This design was run with a modified .lib file in place of the original IHP SG13G2 PDK's. Gate delays, capacitances and power were changed (see the excerpt below), so these are not the results of the original IHP SG13G2. The PDK's .lef, .gds and wire RC files are unchanged.

File: config.mk
export PLATFORM = ihp-sg13g2
export DESIGN_NAME = shift_seq
export DESIGN_NICKNAME = d
export VERILOG_FILES = /design/src/rtl/shift_seq_pkg.sv /design/src/rtl/shift_req_buf.sv /design/src/rtl/shift_seq.sv
export SDC_FILE = /design/constraint.sdc
export NUM_CORES = 1
export LEC_CHECK = 0
export ABC_AREA = 1
export BUFFER_PORTS_ARGS = -buffer_cell sg13g2_buf_2
export CAP_MARGIN = 20
export CORE_MARGIN = 22
export CORE_UTILIZATION = 41
export CTS_CLUSTER_DIAMETER = 60
export DETAILED_ROUTE_END_ITERATION = 10
export HOLD_SLACK_MARGIN = 0.12
export LIB_FILES = /design/modified/sg13g2_stdcell_typ_1p20V_25C.lib
export PLACE_DENSITY = 0.68
export SLEW_MARGIN = 5
export SYNTH_ARGS = -nofsm -noshare
export SYNTH_HDL_FRONTEND = slang
export SYNTH_SLANG_ARGS = --single-unit
File: constraint.sdc
create_clock -name clk -period 1.7 [get_ports clk]
set_clock_uncertainty 0.1 [all_clocks]
set_input_delay 0.51 -clock clk [delete_from_list [all_inputs] [get_ports clk]]
set_output_delay 0.51 -clock clk [all_outputs]
set_load 0.1 [all_outputs]
File: src/rtl/shift_seq_pkg.sv
// shift_seq_pkg
// Shared definitions for the shift issue/retire sequencer:
//   - shifter format codes (lsr, lsl, asr, ror32)
//   - FSM state encoding
//   - helpers that decide whether a request can skip the shifter and
//     that map the 8-bit request count onto the 6-bit shifter count
package shift_seq_pkg;

  localparam logic [2:0] FMT_LSR = 3'b000;
  localparam logic [2:0] FMT_LSL = 3'b001;
  localparam logic [2:0] FMT_ASR = 3'b010;
  localparam logic [2:0] FMT_ROR = 3'b100;

  typedef enum logic [1:0] {
    ST_IDLE   = 2'd0,
    ST_SETTLE = 2'd1,
    ST_WAIT   = 2'd2
  } state_t;

  // hit  : the result is known without running the shifter
  // fill : value replicated across every result bit when hit is set
  typedef struct packed {
    logic hit;
    logic fill;
  } bypass_t;

  // Linear shifts by WIDTH or more shift everything out, so the result
  // is either all zeros or, for asr, all copies of the sign bit.
  // Rotates never bypass because their count wraps modulo 32.
  function automatic bypass_t bypass_calc(input logic [2:0] fmt,
                                          input logic [7:0] cnt,
                                          input logic       sign,
                                          input int         width);
    bypass_t r;
    r.hit  = ((fmt & FMT_ROR) == 3'b000) && (int'(cnt) >= width);
    r.fill = r.hit && (fmt == FMT_ASR) && sign;
    return r;
  endfunction

  // Rotates use the low five bits of the count; linear shifts that reach
  // the shifter are already known to be below WIDTH (at most 64).
  function automatic logic [5:0] map_cnt(input logic [2:0] fmt,
                                         input logic [7:0] cnt);
    logic [5:0] c;
    if ((fmt & FMT_ROR) == FMT_ROR) c = {1'b0, cnt[4:0]};
    else                            c = cnt[5:0];
    return c;
  endfunction

endpackage

File: src/rtl/shift_req_buf.sv
// shift_req_buf
// One-entry request holding register placed in front of the sequencer
// when SHIFT_SEQ_SKID_EN is defined.  It lets the ALU hand over one more
// request while the sequencer is still working on, or holding the
// response of, the previous one.
//
// Ports:
//   clk, arstn         clock, asynchronous active-low reset
//   push               load fmt/cnt/a/tag into the entry
//   pop                the sequencer consumed the entry
//   fmt, cnt, a, tag   request fields to capture
//   buf_valid          entry holds a request
//   buf_fmt .. buf_tag stored request fields
module shift_req_buf
  #(parameter int WIDTH = 32,
    parameter int TAGW  = 4)
  (
    input  logic             clk,
    input  logic             arstn,
    input  logic             push,
    input  logic             pop,
    input  logic [2:0]       fmt,
    input  logic [7:0]       cnt,
    input  logic [WIDTH-1:0] a,
    input  logic [TAGW-1:0]  tag,
    output logic             buf_valid,
    output logic [2:0]       buf_fmt,
    output logic [7:0]       buf_cnt,
    output logic [WIDTH-1:0] buf_a,
    output logic [TAGW-1:0]  buf_tag
  );

  // A push on the same edge as a pop replaces the entry, so the buffer
  // stays full and arrival order is kept.
  always_ff @(posedge clk or negedge arstn) begin
    if (!arstn) begin
      buf_valid <= 1'b0;
      buf_fmt   <= '0;
      buf_cnt   <= '0;
      buf_a     <= '0;
      buf_tag   <= '0;
    end else begin
      if (push) begin
        buf_valid <= 1'b1;
        buf_fmt   <= fmt;
        buf_cnt   <= cnt;
        buf_a     <= a;
        buf_tag   <= tag;
      end else if (pop) begin
        buf_valid <= 1'b0;
      end
    end
  end

endmodule

File: src/rtl/shift_seq.sv
// shift_seq
// Issue/retire stage in front of the iterative shifter (ishift).  Takes
// shift requests from the ALU, answers out-of-range linear shifts
// directly, otherwise pulses the shifter, waits for it to finish and
// holds the result with the request tag until the consumer takes it.
//
// Configuration macro: SHIFT_SEQ_SKID_EN adds a one-entry request buffer
// so a second request can be accepted while one is in flight.
//
// Ports:
//   clk, arstn            clock, asynchronous active-low reset
//   req_valid/req_ready   request handshake from the ALU
//   req_fmt, req_cnt      format code and 8-bit shift count
//   req_a, req_tag        operand and opaque tag
//   rsp_valid/rsp_ready   held response handshake
//   rsp_y, rsp_tag        result and tag of the request it belongs to
//   sh_go                 one-cycle start pulse to the shifter
//   sh_fmt, sh_cnt, sh_a  registered command to the shifter
//   sh_busy, sh_y         shifter status and result
//   idle                  FSM in IDLE with no response held
module shift_seq
  import shift_seq_pkg::*;
  #(parameter int WIDTH = 32,
    parameter int TAGW  = 4)
  (
    input  logic             clk,
    input  logic             arstn,
    input  logic             req_valid,
    output logic             req_ready,
    input  logic [2:0]       req_fmt,
    input  logic [7:0]       req_cnt,
    input  logic [WIDTH-1:0] req_a,
    input  logic [TAGW-1:0]  req_tag,
    output logic             rsp_valid,
    input  logic             rsp_ready,
    output logic [WIDTH-1:0] rsp_y,
    output logic [TAGW-1:0]  rsp_tag,
    output logic             sh_go,
    output logic [2:0]       sh_fmt,
    output logic [5:0]       sh_cnt,
    output logic [WIDTH-1:0] sh_a,
    input  logic             sh_busy,
    input  logic [WIDTH-1:0] sh_y,
    output logic             idle
  );

  state_t           state;
  state_t           state_nxt;
  logic             run_q;
  logic [TAGW-1:0]  tag_q;
  logic             transfer;
  logic             issue_valid;
  logic [2:0]       issue_fmt;
  logic [7:0]       issue_cnt;
  logic [WIDTH-1:0] issue_a;
  logic [TAGW-1:0]  issue_tag;
  bypass_t          byp;

  assign transfer = req_valid && req_ready;

`ifdef SHIFT_SEQ_SKID_EN
  logic             can_issue;
  logic             buf_push;
  logic             buf_pop;
  logic             buf_valid;
  logic [2:0]       buf_fmt;
  logic [7:0]       buf_cnt;
  logic [WIDTH-1:0] buf_a;
  logic [TAGW-1:0]  buf_tag;

  // The sequencer may start a new request on the edge that retires the
  // held response.  A buffered request always goes first; an arriving
  // request goes straight through only when nothing is buffered and the
  // sequencer can take it, otherwise it is parked in the buffer.
  assign can_issue   = (state == ST_IDLE) && (!rsp_valid || rsp_ready);
  assign buf_pop     = can_issue && buf_valid;
  assign buf_push    = transfer && !(can_issue && !buf_valid);
  assign issue_valid = can_issue && (buf_valid || transfer);
  assign issue_fmt   = buf_valid ? buf_fmt : req_fmt;
  assign issue_cnt   = buf_valid ? buf_cnt : req_cnt;
  assign issue_a     = buf_valid ? buf_a   : req_a;
  assign issue_tag   = buf_valid ? buf_tag : req_tag;

  shift_req_buf #(.WIDTH(WIDTH), .TAGW(TAGW)) u_buf (
    .clk       (clk),
    .arstn     (arstn),
    .push      (buf_push),
    .pop       (buf_pop),
    .fmt       (req_fmt),
    .cnt       (req_cnt),
    .a         (req_a),
    .tag       (req_tag),
    .buf_valid (buf_valid),
    .buf_fmt   (buf_fmt),
    .buf_cnt   (buf_cnt),
    .buf_a     (buf_a),
    .buf_tag   (buf_tag)
  );
`else
  assign issue_valid = transfer;
  assign issue_fmt   = req_fmt;
  assign issue_cnt   = req_cnt;
  assign issue_a     = req_a;
  assign issue_tag   = req_tag;
`endif

  assign byp = bypass_calc(issue_fmt, issue_cnt, issue_a[WIDTH-1], WIDTH);

  // req_ready must read low while reset is held, even though the FSM
  // already sits in IDLE; run_q goes high on the first edge after release.
  always_ff @(posedge clk or negedge arstn) begin
    if (!arstn) run_q <= 1'b0;
    else        run_q <= 1'b1;
  end

  // State register.
  always_ff @(posedge clk or negedge arstn) begin
    if (!arstn) state <= ST_IDLE;
    else        state <= state_nxt;
  end

  // Next-state logic: bypassed requests never leave IDLE; shifter
  // requests spend one cycle in SETTLE so the shifter has seen sh_go
  // before its busy flag is trusted.
  always_comb begin
    state_nxt = state;
    unique case (state)
      ST_IDLE:   if (issue_valid && !byp.hit) state_nxt = ST_SETTLE;
      ST_SETTLE: state_nxt = ST_WAIT;
      ST_WAIT:   if (!sh_busy) state_nxt = ST_IDLE;
      default:   state_nxt = ST_IDLE;
    endcase
  end

  // Output logic.
  always_comb begin
    idle = (state == ST_IDLE) && !rsp_valid;
`ifdef SHIFT_SEQ_SKID_EN
    req_ready = run_q && !buf_valid;
`else
    req_ready = run_q && idle;
`endif
  end

  // Registered shifter command and held response.  Clearing the response
  // is written before the loads so that a load on the same edge wins.
  always_ff @(posedge clk or negedge arstn) begin
    if (!arstn) begin
      sh_go     <= 1'b0;
      sh_fmt    <= '0;
      sh_cnt    <= '0;
      sh_a      <= '0;
      tag_q     <= '0;
      rsp_valid <= 1'b0;
      rsp_y     <= '0;
      rsp_tag   <= '0;
    end else begin
      sh_go <= 1'b0;
      if (rsp_valid && rsp_ready) rsp_valid <= 1'b0;
      if ((state == ST_IDLE) && issue_valid) begin
        if (byp.hit) begin
          rsp_valid <= 1'b1;
          rsp_y     <= {WIDTH{byp.fill}};
          rsp_tag   <= issue_tag;
        end else begin
          sh_go  <= 1'b1;
          sh_fmt <= issue_fmt;
          sh_cnt <= map_cnt(issue_fmt, issue_cnt);
          sh_a   <= issue_a;
          tag_q  <= issue_tag;
        end
      end
      if ((state == ST_WAIT) && !sh_busy) begin
        rsp_valid <= 1'b1;
        rsp_y     <= sh_y;
        rsp_tag   <= tag_q;
      end
    end
  end

endmodule

File: ihp-sg13g2_excerpts/config.mk
# Excerpt of ihp-sg13g2/config.mk
# A value set with ?= is a default, which the design's own settings replace.
export DONT_USE_CELLS += \
sg13g2_lgcp_1 \
sg13g2_sighold \
sg13g2_slgcp_1 \
sg13g2_dfrbp_2
export IO_PLACER_V ?= Metal2
export IO_PLACER_H ?= Metal3
export MIN_ROUTING_LAYER    ?= Metal2
export MAX_ROUTING_LAYER    ?= Metal5
File: ihp-sg13g2_excerpts/tech.lef
# Excerpt of ihp-sg13g2/lef/sg13g2_tech.lef
LAYER Metal2
  TYPE ROUTING ;
  DIRECTION VERTICAL ;
  PITCH 0.48 ;
  WIDTH 0.20 ;
END Metal2
LAYER Metal3
  TYPE ROUTING ;
  DIRECTION HORIZONTAL ;
  PITCH 0.42 ;
  WIDTH 0.20 ;
END Metal3
LAYER Metal4
  TYPE ROUTING ;
  DIRECTION VERTICAL ;
  PITCH 0.48 ;
  WIDTH 0.20 ;
END Metal4
LAYER Metal5
  TYPE ROUTING ;
  DIRECTION HORIZONTAL ;
  PITCH 0.42 ;
  WIDTH 0.20 ;
END Metal5
# Excerpt of ihp-sg13g2/lef/sg13g2_stdcell.lef
SITE CoreSite
  CLASS CORE ;
  SIZE 0.48 BY 3.78 ;
END CoreSite
File: ihp-sg13g2_excerpts/setRC.tcl
# Excerpt of ihp-sg13g2/setRC.tcl
# Resistance in kohm and capacitance in pF, per um of wire. Final timing uses extracted values instead.
set_layer_rc -layer Metal2 -resistance 2.53519E-03 -capacitance 1.69121E-04
set_layer_rc -layer Metal3 -resistance 1.54329E-03 -capacitance 1.82832E-04
set_layer_rc -layer Metal4 -resistance 6.31424E-04 -capacitance 1.66454E-04
set_layer_rc -layer Metal5 -resistance 6.84051E-04 -capacitance 8.57431E-05
set_wire_rc -signal -resistance 2.07259E-03 -capacitance 1.73072E-04
set_wire_rc -clock -resistance 2.48603E-03 -capacitance 1.44812E-04
File: ihp-sg13g2_excerpts/modified/cells.lib
/* Modified .lib (not the original IHP SG13G2 values) */
/* An excerpt, not the whole library; the values are the modified ones that the flow read. It holds,
   for a selection of cell families, the type with the most instances after synthesis of run 1. Some
   cells of the worst setup path after layout of run 1 are included. Some of that path's arcs have
   their delay table, with only the index points near the path's slews and loads. Further tables are
   examples, with their first few index points only. Other cells, attributes and tables are omitted.
   */
/* /design/modified/sg13g2_stdcell_typ_1p20V_25C.lib (modified) */
library (sg13g2_stdcell_typ_1p20V_25C) {
  delay_model : table_lookup;
  capacitive_load_unit (1,pf);
  leakage_power_unit : "1pW";
  time_unit : "1ns";
  voltage_unit : "1V";
  nom_voltage : 1.2;
  power_lut_template (POWER_7x7ds1) {
    variable_1 : input_transition_time;
    variable_2 : total_output_net_capacitance;
  }
  lu_table_template (TIMING_DELAY_7x7ds1) {
    variable_1 : input_net_transition;
    variable_2 : total_output_net_capacitance;
  }
  power_lut_template (passive_POWER_7x1ds1) {
    variable_1 : input_transition_time;
  }
  cell (sg13g2_a21oi_1) {
    area : 9.072;
    cell_leakage_power : 200.335;
    pin (Y) {
      direction : "output";
      function : "!((A1*A2)+B1)";
      timing () {
        related_pin : "A1";
        timing_sense : negative_unate;
        timing_type : combinational;
        cell_rise (TIMING_DELAY_7x7ds1) {
          index_1 ("0.0186, 0.0966");
          index_2 ("0.001, 0.0234, 0.039");
          values ( \
            "0.0473793, 0.18049, 0.271423", \
            "0.0733743, 0.213274, 0.304635" \
          );
        }
      }
    }
    pin (A1) {
      direction : "input";
      capacitance : 0.00235086;
    }
    pin (A2) {
      direction : "input";
      capacitance : 0.0023786;
    }
    pin (B1) {
      direction : "input";
      capacitance : 0.00224507;
    }
  }
  cell (sg13g2_buf_4) {
    area : 14.5152;
    pin (X) {
      direction : "output";
      function : "A";
      timing () {
        related_pin : "A";
        timing_sense : positive_unate;
        timing_type : combinational;
        cell_rise (TIMING_DELAY_7x7ds1) {
          index_1 ("0.0966, 0.174");
          index_2 ("0.0936, 0.156, 0.2592");
          values ( \
            "0.270776, 0.3334, 0.436327", \
            "0.316508, 0.37889, 0.481435" \
          );
        }
      }
    }
    pin (A) {
      direction : "input";
      capacitance : 0.00333193;
    }
  }
  cell (sg13g2_buf_8) {
    area : 23.5872;
    cell_leakage_power : 796.593;
    pin (X) {
      direction : "output";
      function : "A";
    }
    pin (A) {
      direction : "input";
      capacitance : 0.0077092;
    }
  }
  cell (sg13g2_dfrbpq_1) {
    area : 48.9888;
    cell_leakage_power : 500.306;
    pin (Q) {
      direction : "output";
      function : "IQ";
    }
    pin (CLK) {
      direction : "input";
      capacitance : 0.00243732;
      internal_power () {
        rise_power (passive_POWER_7x1ds1) {
          index_1 ("0.0186, 0.0966");
          values ( \
            "0.00905838, 0.00874161" \
          );
        }
      }
    }
    pin (D) {
      direction : "input";
      capacitance : 0.00124927;
    }
    pin (RESET_B) {
      direction : "input";
      capacitance : 0.00447626;
    }
    ff (IQ,IQN) {
      clear : "RESET_B'";
      clocked_on : "CLK";
      next_state : "D";
    }
  }
  cell (sg13g2_dfrbpq_2) {
    area : 50.8032;
    pin (Q) {
      direction : "output";
      function : "IQ";
      timing () {
        related_pin : "CLK";
        timing_sense : non_unate;
        timing_type : rising_edge;
        cell_fall (TIMING_DELAY_7x7ds1) {
          index_1 ("0.0186, 0.0966, 0.174");
          index_2 ("0.001, 0.0468");
          values ( \
            "0.141777, 0.194794", \
            "0.173717, 0.226673", \
            "0.195235, 0.248186" \
          );
        }
      }
    }
    pin (CLK) {
      direction : "input";
      capacitance : 0.00244557;
    }
    pin (D) {
      direction : "input";
      capacitance : 0.00125249;
    }
    pin (RESET_B) {
      direction : "input";
      capacitance : 0.00451503;
    }
    ff (IQ,IQN) {
      clear : "RESET_B'";
      clocked_on : "CLK";
      next_state : "D";
    }
  }
  cell (sg13g2_inv_1) {
    area : 5.4432;
    cell_leakage_power : 73.7137;
    pin (Y) {
      direction : "output";
      function : "!(A)";
      timing () {
        related_pin : "A";
        timing_sense : negative_unate;
        timing_type : combinational;
        cell_rise (TIMING_DELAY_7x7ds1) {
          index_1 ("0.0186, 0.0966, 0.174");
          index_2 ("0.001, 0.0234, 0.039");
          values ( \
            "0.0267341, 0.110366, 0.166578", \
            "0.0517834, 0.165593, 0.224045", \
            "0.0642971, 0.209339, 0.274608" \
          );
        }
      }
    }
    pin (A) {
      direction : "input";
      capacitance : 0.0025807;
    }
  }
  cell (sg13g2_nand2_1) {
    area : 7.2576;
    cell_leakage_power : 86.9328;
    pin (Y) {
      direction : "output";
      function : "!(A*B)";
      timing () {
        related_pin : "A";
        timing_sense : negative_unate;
        timing_type : combinational;
        cell_rise (TIMING_DELAY_7x7ds1) {
          index_1 ("0.0186, 0.0966");
          index_2 ("0.001, 0.0234");
          values ( \
            "0.0258985, 0.0990207", \
            "0.0498244, 0.147645" \
          );
        }
      }
      internal_power () {
        related_pin : "B";
        rise_power (POWER_7x7ds1) {
          index_1 ("0.0186, 0.0966, 0.174");
          index_2 ("0.001, 0.0234");
          values ( \
            "0.00187979, 0.00202197", \
            "0.00173278, 0.00189078", \
            "0.00184489, 0.00183136" \
          );
        }
      }
    }
    pin (A) {
      direction : "input";
      capacitance : 0.00253962;
    }
    pin (B) {
      direction : "input";
      capacitance : 0.00262075;
    }
  }
  cell (sg13g2_nor2_1) {
    area : 7.2576;
    cell_leakage_power : 77.1189;
    pin (Y) {
      direction : "output";
      function : "!(A+B)";
      internal_power () {
        related_pin : "B";
        rise_power (POWER_7x7ds1) {
          index_1 ("0.0186, 0.0966");
          index_2 ("0.001, 0.0234, 0.039");
          values ( \
            "0.00135263, 0.00160562, 0.00160714", \
            "0.00130212, 0.00145224, 0.00147375" \
          );
        }
      }
    }
    pin (A) {
      direction : "input";
      capacitance : 0.00270621;
    }
    pin (B) {
      direction : "input";
      capacitance : 0.00259796;
    }
  }
  cell (sg13g2_nor3_2) {
    area : 16.3296;
    pin (Y) {
      direction : "output";
      function : "!(A+B+C)";
      timing () {
        related_pin : "A";
        timing_sense : negative_unate;
        timing_type : combinational;
        cell_rise (TIMING_DELAY_7x7ds1) {
          index_1 ("0.0186, 0.0966");
          index_2 ("0.001, 0.0468");
          values ( \
            "0.061442, 0.241571", \
            "0.0835036, 0.265646" \
          );
        }
      }
    }
    pin (A) {
      direction : "input";
      capacitance : 0.00512612;
    }
    pin (B) {
      direction : "input";
      capacitance : 0.0051191;
    }
    pin (C) {
      direction : "input";
      capacitance : 0.00495895;
    }
  }
  cell (sg13g2_o21ai_1) {
    area : 9.072;
    cell_leakage_power : 178.562;
    pin (Y) {
      direction : "output";
      function : "!((A1+A2)*B1)";
      timing () {
        related_pin : "A1";
        timing_sense : negative_unate;
        timing_type : combinational;
        cell_rise (TIMING_DELAY_7x7ds1) {
          index_1 ("0.0186, 0.0966, 0.174");
          index_2 ("0.001, 0.0234");
          values ( \
            "0.0701836, 0.234808", \
            "0.100116, 0.268834", \
            "0.119578, 0.297953" \
          );
        }
      }
    }
    pin (A1) {
      direction : "input";
      capacitance : 0.00266352;
    }
    pin (A2) {
      direction : "input";
      capacitance : 0.00263907;
    }
    pin (B1) {
      direction : "input";
      capacitance : 0.00253561;
    }
  }
  cell (sg13g2_tiehi) {
    area : 7.2576;
    cell_leakage_power : 65.034;
    pin (L_HI) {
      direction : "output";
      function : "1";
    }
  }
}
Results with the modified .lib:
# After elaboration in Yosys (flattened, before gate mapping)
# Cells that the tools add are included.
# word_totals
register_bits,86
elab_cells,53
out_inout_bits,81
# op_classes
order_cmp,1
reduce_logical,20
n_eq_ne,5
bitwise_logic,1
n_mux,16
# op_table
operator,count
2-to-1 mux 32 bit,3
2-to-1 mux 4 bit,3
logical AND 1 bit,10
greater-or-equal comparator 8 x 6 -> 1 bit (second input constant),1
2-to-1 mux 1 bit,6
2-to-1 mux 6 bit,1
one-hot mux 2 bit (3 select lines),1
AND reduction 2 bit,3
2-to-1 mux 2 bit,2
inequality test 2 bit (second input constant),2
nonzero test 2 bit,2
== test 3 x 2 -> 1 bit (second input constant),1
logical NOT 1 bit,3
logical NOT 3 bit,1
== test 2 x 1 -> 1 bit (second input constant),1
== test 2 bit (second input constant),1
logical NOT 2 bit,1
NOT 1 bit,1

# Depth between registers and ports, before layout
# Gate-level depths: netlist of run 1.
# depth
ltp_word,7
ltp_mapped,10
depth_no_buf,7

# Worst setup path after synthesis of run 1
# No wires, ideal clock.
# synth_path
path_kind,register to output
start,register rsp_valid
end,output req_ready
t_arrival_ns,1.492
t_required_ns,1.090
path_stages_with_launch,4
slack_ns,-0.402
cell_sequence,dfrbpq_1 -> nor3_2 -> nand2_2 -> inv_1
# synth_via
elab_chain_cells,3
# synth_lines
item,line,rtl
start: declaration,shift_seq.sv:34,"output logic rsp_valid,"
start signal: assignment,shift_seq.sv:154,rsp_valid <= 1'b0;
start signal: assignment,shift_seq.sv:159,if (rsp_valid && rsp_ready) rsp_valid <= 1'b0;
start signal: assignment,shift_seq.sv:162,rsp_valid <= 1'b1;
logical NOT 1 bit,shift_seq.sv:137,idle = (state == ST_IDLE) && !rsp_valid;
logical AND 1 bit,shift_seq.sv:137,
via idle,shift_seq.sv:44,output logic idle
logical AND 1 bit,shift_seq.sv:141,req_ready = run_q && idle;
end: declaration,shift_seq.sv:29,"output logic req_ready,"
# The timed path passes the listed nets, and every way through them passes these cells.

# Worst setup path after layout of run 1
# layout_path
start,register state[0]
end,output idle
# layout_via
elab_chain_cells,2
# layout_lines
item,line,rtl
start: declaration,shift_seq.sv:47,state_t state;
start signal: assignment,shift_seq.sv:119,else state <= state_nxt;
logical NOT 2 bit,shift_seq.sv:137,
logical AND 1 bit,shift_seq.sv:137,
end: declaration,shift_seq.sv:44,
# No other way between the ends.

# Use of the excerpt's cells after synthesis of run 1
# synth_cells_by_type
cell,count,area_um2
nor2_1,94,682.2
dfrbpq_1,86,4213.0
nand2_1,71,515.3
inv_1,49,266.7
a21oi_1,35,317.5
buf_8,11,259.5
o21ai_1,6,54.4
nor3_2,3,49.0
tiehi,1,7.3
other types (9),99,1175.7
total,455,7540.6

# Slew, load and delay along the final worst setup path of run 1
# Loads are pin plus wire capacitance. Wire resistance can move a delay away from a plain table lookup.
# layout_launch
path_kind,register to output
launch_clk_at_ns,0.4783
# layout_arcs
cell,arc,edge_in_out,wire_delay_in_ns,in_slew_ns,load_pF,cell_delay_ns,out_arrival_ns
dfrbpq_2,CLK -> Q,rise -> fall,0.0000,0.0547,0.0158,0.1737,0.6520
nor3_2,A -> Y,fall -> rise,0.0001,0.0316,0.0129,0.1118,0.7639
buf_4,A -> X,rise -> rise,0.0001,0.1009,0.1043,0.2828,1.0469
# layout_path_end
t_arrival_ns,1.0488
t_required_ns,1.0900
slack_ns,0.0412

Results with the modified .lib:
==> metrics.md, run 1 <==
| Metric | Value |
|---|---|
| Status | finished, violations left |
| Violated checks | fanout limit |
| Crit-path max cell delay | 0.28 ns |
| Initial antenna violation count | 0 |
| Area growth syn-to-layout | 39.0% |
| Static leakage | 0.609 µW |
| Synthesized flop and latch total | 86 |
| Sequential area share after synthesis | 55.9% |
| Hpwl dp | 13600 µm |
| Crit. End Element | output pin |
| CTS tree | done |
| Largest area contributor in the netlist | dfrbpq_1 |
| Clock sink count | 86 |
| Share of the synthesized area in the top cell type | 55.9% |
| Post-layout nets | 806 |
| Startpoint types | flip-flop |
| Leading register cell type out of synthesis | dfrbpq_1 |
| Crit Path Category | reg2out |
| Critical path fanouts, max | 3 |
| RSZ-0062 raised after global routing | yes |
| Drt drc | 0 |
| Slowest-stage cell, CP | buf_4 |
| H-tree depth | 4 |
| Final Hold Fails | 0 |
| Worst-Skew Late Latency | 0.48 ns |
| Mapped Cells | 455 |
| IO Pins | 165 |
| Die area | 32300 µm² |
| Power share of the combinational group | 51.7% |
| Fin crit share | 97.6% |
| Syn Area/Cell | 16.6 µm² |
| # rows | 35 |
| Total Routing Usage GR | 7.47% |
| Clk root buf | buf_4 |
| Cts bufs inserted | 17 |
| Switching part of the total | 51.6% |
| Buf/Inv on CP | 1 |
| Metal3 Routed Length | 8370 µm |
| Pin count of the biggest net entering global routing | 17 |
| Power Total | 9480 µW |
| Max layer used | Metal5 |
| Synth area leaders | dfrbpq_1 (56%), nor2_1 (9.0%), nand2_1 (6.8%), nor2_2 (4.5%), nor3_1 (4.3%) |
| Gp weighted congestion | 0.584 |
| Starting DRT DRC Count | 90 |
| Input/output buffers | 164 |
| Max-slew headroom | 86.5% |
| Clock-pin slew on the worst setup and hold paths | 0.05 ns |
| YS warnings | 1 |
| Worst EP required | 1.09 ns |
| Max clock buf depth | 2 |
| Synth cell count leaders | nor2_1 (94), dfrbpq_1 (86), nand2_1 (71) |
| Fill cells | 976 |
| Vias in the first global route | 4006 |
| Final WL | 17700 µm |
| Maximum VDD drop | 19.6 mV |
| Synth Cell Area | 7540 µm² |
| Vias | 3724 |
| Overall overflow remaining after global route | 0 |
| Metal2 wire length | 9080 µm |
| Initial Utilization | 42.1% |
| Max Slew Vio Count | 0 |
| Minimum clock period | 1.66 ns |
| Fmax | 0.603 GHz |
| CP delay by family, top | buffers and inverters |
| Worst path cell trace | nor3_2, buf_4 |
| Via-to-Cell Ratio | 5.07 |
| Syn Nets | 539 |
| Sequential share of power | 38.0% |
| CP Data Arrival Time | 1.05 ns |
| Clock Power Share | 10.3% |
| Metal4 routed WL | 216 µm |
| Core area | 17900 µm² |
| Fraction of layout cells with a size suffix above 1 | 35.8% |
| Most numerous cell in the Yosys netlist | nor2_1 |
| Count of unique library cells instantiated by Yosys | 18 |
| Die extent in x | 180 µm |
| Final setup viols | 0 |
| Cell area power density | 904 nW/µm² |
| Worst hold slack | 0.138 ns |
| Initial DRT Pass Iterations | 4 |
| Die Y | 180 µm |
| First-pass GRT wire length | 26700 µm |
| Net Switching | 4890 µW |
| Tap Cells | 0 |
| Setup TNS | 0 ns |
| Slew @ Worst Pin | 0.337 ns |
| Multi-input logic area | 2470 µm² |
| HP Class | reg2reg |
| FF/Latch Area | 4220 µm² |
| Max-fanout violation count | 1 |
| Number of antenna diodes | 0 |
| Max Cap Viol | 0 |
| Cell Int Power | 4590 µW |
| Antenna-violating nets left | 0 |
| Routed wire per std cell | 24.1 µm |
-- power by group through the flow --
stage          clock [µW]  sequential [µW]  combinational, µW
4_1_cts              1010             3610               4920
3_5_place_dp            0             3630               4860
6_report              976             3600               4900
2_1_floorplan           0             6630                907
3_3_place_gp            0             3620               4800
5_1_grt              1100             3680               5160
-- placed cells by master, fill, tap and decap left out, drive strengths merged --
cell type,Yosys,layout
tiehi,1,1
nor2,125,125
o21ai,6,6
nor3,39,39
nor2b,1,1
dlygate4sd3,0,42
a21oi,45,45
nand2,72,72
inv,49,59
nand3,2,2
dfrbpq,86,86
buf,29,257
-- worst paths after layout --
check | startpoint | endpoint | slack, ns | depth (start not counted)
min reg2reg | sh_cnt[5] | sh_cnt[5] | 0.14 | 1
max reg2reg | state[0] | rsp_y[30] | 0.15 | 9
max in group asynchronous | arstn | sh_a[23] | 0.73 | 3
min | sh_cnt[5] | sh_cnt[5] | 0.14 | 1
min in group asynchronous | arstn | rsp_y[1] | 0.31 | 2
max | state[0] | idle | 0.04 | 2
-- state kept, by name, indices dropped and copies added, names as in the netlist --
register / cells
sh_cnt: 6
sh_fmt: 3
rsp_tag: 4
state: 2
rsp_valid: 1
sh_a: 32
sh_go: 1
rsp_y: 32
run_q: 1
tag_q: 4
-- layout make-up --
| class | count | share of cell area [%] |
|---|---|---|
| clock buffer | 22 | 4.08 |
| clock inverter | 10 | 0.519 |
| inverter | 49 | 2.60 |
| multi-input combinational | 290 | 23.5 |
| sequential | 86 | 40.2 |
| tie | 1 | 0.0692 |
| timing repair buffer | 277 | 29.0 |
-- timing repair --
item                                    in CTS  in global routing
gates resized for setup                      4                  1
pin swaps                                    1                  2
gates cloned                                 0                  0
hold buffers                                37                  5
setup buffers                                1                  1
endpoints found under the setup margin       2                  3
hold endpoints to repair                    37                  5
-- metrics by stage --
stage / util, % / area, µm² / worst slack (ns) / cells
finish: 58.5 / 10500 / 0.0412 / 735
global route: 58.5 / 10500 / -0.0492 / 735
CTS: 58.0 / 10400 / -0.00151 / 729
detailed placement: 51.7 / 9260 / -0.102 / 659
global placement: 51.7 / 9250 / 0.000569 / 658
floorplan: - / 7550 / -0.0677 / 455
-- routing by layer --
metal | track usage (%) | up-vias
Metal1 | - | 2020
Metal2 | 17.9 | 1664
Metal3 | 12.5 | 38
Metal4 | 0 | 2
Metal5 | 0 | -
-- cells by family (layout without fill, tap and decap cells) --
logic type / after synthesis / in the layout / synth area share, %
flops: 86 / 86 / 55.9
buf+inv: 78 / 358 / 11.3
other cells: 1 / 1 / 0.0962
simple gates: 239 / 239 / 25.8
compound gates: 51 / 51 / 6.86
Power figures use the tool's default switching activity.
==> inputs of run 2 (changes only) <==
--- a/config.mk
+++ b/config.mk
@@ -8,4 +8,3 @@
 export ABC_AREA = 1
-export BUFFER_PORTS_ARGS = -buffer_cell sg13g2_buf_2
-export CAP_MARGIN = 20
+export BUFFER_PORTS_ARGS = -buffer_cell sg13g2_buf_4
 export CORE_MARGIN = 22
==> constraint.sdc (replaced) <==
create_clock -name clk -period 1.7 [get_ports clk]
set_clock_uncertainty 0.1 [all_clocks]
set_input_delay 0.255 -clock clk [delete_from_list [all_inputs] [get_ports clk]]
set_output_delay 0.255 -clock clk [all_outputs]
set_load 0.1 [all_outputs]
Results with the modified .lib:
==> run 2 against run 1 <==
Compared with the run above:
- the flow still finishes with violations (fanout limit)
- sequential share of layout area is 4.6 points lower
- combinational power is 5.3% higher
- final cell count is 5.2% higher
- clock power hardly changed
- register-to-register slack better by 0.05 ns
- worst setup slack better by 0.0066 ns
- first-iteration DRC count is 56% higher
- clock-buffer cell count stayed put
==> metrics.md, run 2 (synthesized netlist as in run 1, its figures left out) <==
| Metric | Value |
|---|---|
| Slew @ Worst Pin | 0.332 ns |
| Area growth syn-to-layout | 57.1% |
| Number of antenna diodes | 0 |
| Commonest non-fill, non-tap cell in the layout | buf_4 |
| Post-layout nets | 844 |
| Hold depth | 1 |
| # rows | 35 |
| Initial Utilization | 42.1% |
| Vias in the first global route | 4179 |
| Crit Path Category | in2reg |
| Die extent in x | 180 µm |
| H-tree depth | 4 |
| Hold Startpoint | sh_cnt[5] |
| Drt drc | 0 |
| Static leakage | 0.560 µW |
| Startpoint types | primary input |
| Worst-Skew Late Latency | 0.47 ns |
| Die Y | 180 µm |
| Worst setup startpoint | req_cnt[5] |
| Slowest-stage cell, CP | dlygate4sd3_1 |
| Die area | 32300 µm² |
| Cell area power density | 826 nW/µm² |
| R2R depth | 6 |
| Max Slew Vio Count | 0 |
| Max-slew headroom | 86.8% |
| Initial DRT Pass Iterations | 4 |
| RSZ-0062 raised after global routing | no |
| CTS tree | done |
| Final Hold Fails | 0 |
| Antenna-violating nets left | 0 |
| Starting DRT DRC Count | 140 |
| Pin count of the biggest net entering global routing | 17 |
| Crit-path max cell delay | 0.55 ns |
| First-pass GRT wire length | 28400 µm |
| Fin crit share | 97.2% |
| Largest regs | rsp_y: 32 flops, sh_a: 32 flops, sh_cnt: 6 flops |
| Worst path cell trace | dlygate4sd3_1, buf_4, inv_1, a21oi_1, nor2_2, nor2_1, a21oi_1, dlygate4sd3_1 |
| Input/output buffers | 164 |
| IO Pins | 165 |
| Routed wire per std cell | 24.0 µm |
| Final setup viols | 0 |
| Clock-pin slew on the worst setup and hold paths | 0.05 ns |
| Hpwl dp | 14100 µm |
| Violated checks | fanout limit |
| Core area | 17900 µm² |
| Max-fanout violation count | 1 |
| Clk root buf | buf_4 |
| Max Cap Viol | 0 |
| Maximum VDD drop | 9.35 mV |
| Crit. End Element | flip-flop |
| Vias | 3880 |
| HP Class | reg2reg |
| Tap Cells | 0 |
| Critical path fanouts, max | 7 |
| Max clock buf depth | 2 |
| Power Total | 9780 µW |
| Final worst slack | 0.0478 ns |
| RR Startpoint | state[0] |
| Most frequent cells in the layout | buf_4 (166), nor2_1 (94), dfrbpq_1 (85), dlygate4sd3_1 (83), nand2_1 (70) |
| Minimum clock period | 1.65 ns |
| Post-Place Setup Slack | 0.0932 ns |
| Worst EP required | 1.97 ns |
| Total Routing Usage GR | 7.87% |
| Initial antenna violation count | 0 |
| Gp weighted congestion | 0.569 |
| Fraction of layout cells with a size suffix above 1 | 32.2% |
| Final WL | 18600 µm |
| CP Data Arrival Time | 1.93 ns |
| Status | finished, violations left |
| Fmax | 0.605 GHz |
| Via-to-Cell Ratio | 5.02 |
| Cts bufs inserted | 17 |
| Clock sink count | 86 |
| Overall overflow remaining after global route | 0 |
run 2: changes by cell type in the layout (fill, tap and decap cells not counted), sizes merged:
cell	before	now
buf	257	254
dlygate4sd3	42	83
run 2: worst max-delay path, delay by kind of cell:
kind,cells,cell delay (ns)
AO/OA/AOI/OAI,2,0.23
AND/OR/NAND/NOR,2,0.19
buffers and inverters,4,1.24
run 2: routing by layer:
layer | track usage (%) | share of wire [%] | routed length [µm] | vias up
Metal1 | - | - | - | 2097
Metal5 | 0 | 0 | 0 | -
Metal4 | 0.0430 | 0.89 | 165 | 0
Metal3 | 12.4 | 45 | 8280 | 35
Metal2 | 19.9 | 55 | 10100 | 1748
run 2: layout make-up:
cell class / count / area [µm²]
clock buffer: 22 / 428
sequential: 86 / 4210
clock inverter: 10 / 54.4
timing repair buffer: 315 / 4400
fill: 836 / 6060
inverter: 49 / 269
multi-input combinational: 290 / 2470
tie: 1 / 7.26
run 2: repair_timing:
action                                  in CTS  in global routing
hold buffers                                83                  0
endpoints found under the setup margin       0                 21
setup buffers                                0                  2
gates resized for setup                      0                  7
hold endpoints to repair                    88                  0
run 2: report_power, final:
part	switching [µW]	total (µW)	internal (µW)
clock	502	979	477
sequential	342	3640	3300
combinational	4100	5160	1060
total	4940	9780	4840
run 2: per-stage QoR:
stage / area, µm² / hold slack (ns) / instances / TNS, ns / util (%)
after detailed placement: 9950 / 0.129 / 656 / 0 / 55.6
after CTS: 11800 / 0.127 / 771 / 0 / 65.8
after floorplan: 7540 / 0.135 / 455 / -1.10 / -
final: 11800 / 0.144 / 773 / 0 / 66.1
after global routing: 11800 / 0.150 / 773 / 0 / 66.1
after global placement: 9930 / 0.128 / 654 / 0 / 55.5
run 2: final timing paths:
| kind | to | slack (ns) |
|---|---|---|
| worst max-delay path | sh_cnt[0] | 0.05 |
| worst min-delay path | sh_cnt[5] | 0.14 |
| worst max register to register | sh_cnt[0] | 0.20 |
| worst min register to register | sh_cnt[5] | 0.14 |
| max in group asynchronous | rsp_y[26] | 0.39 |
| min in group asynchronous | sh_a[10] | 0.50 |
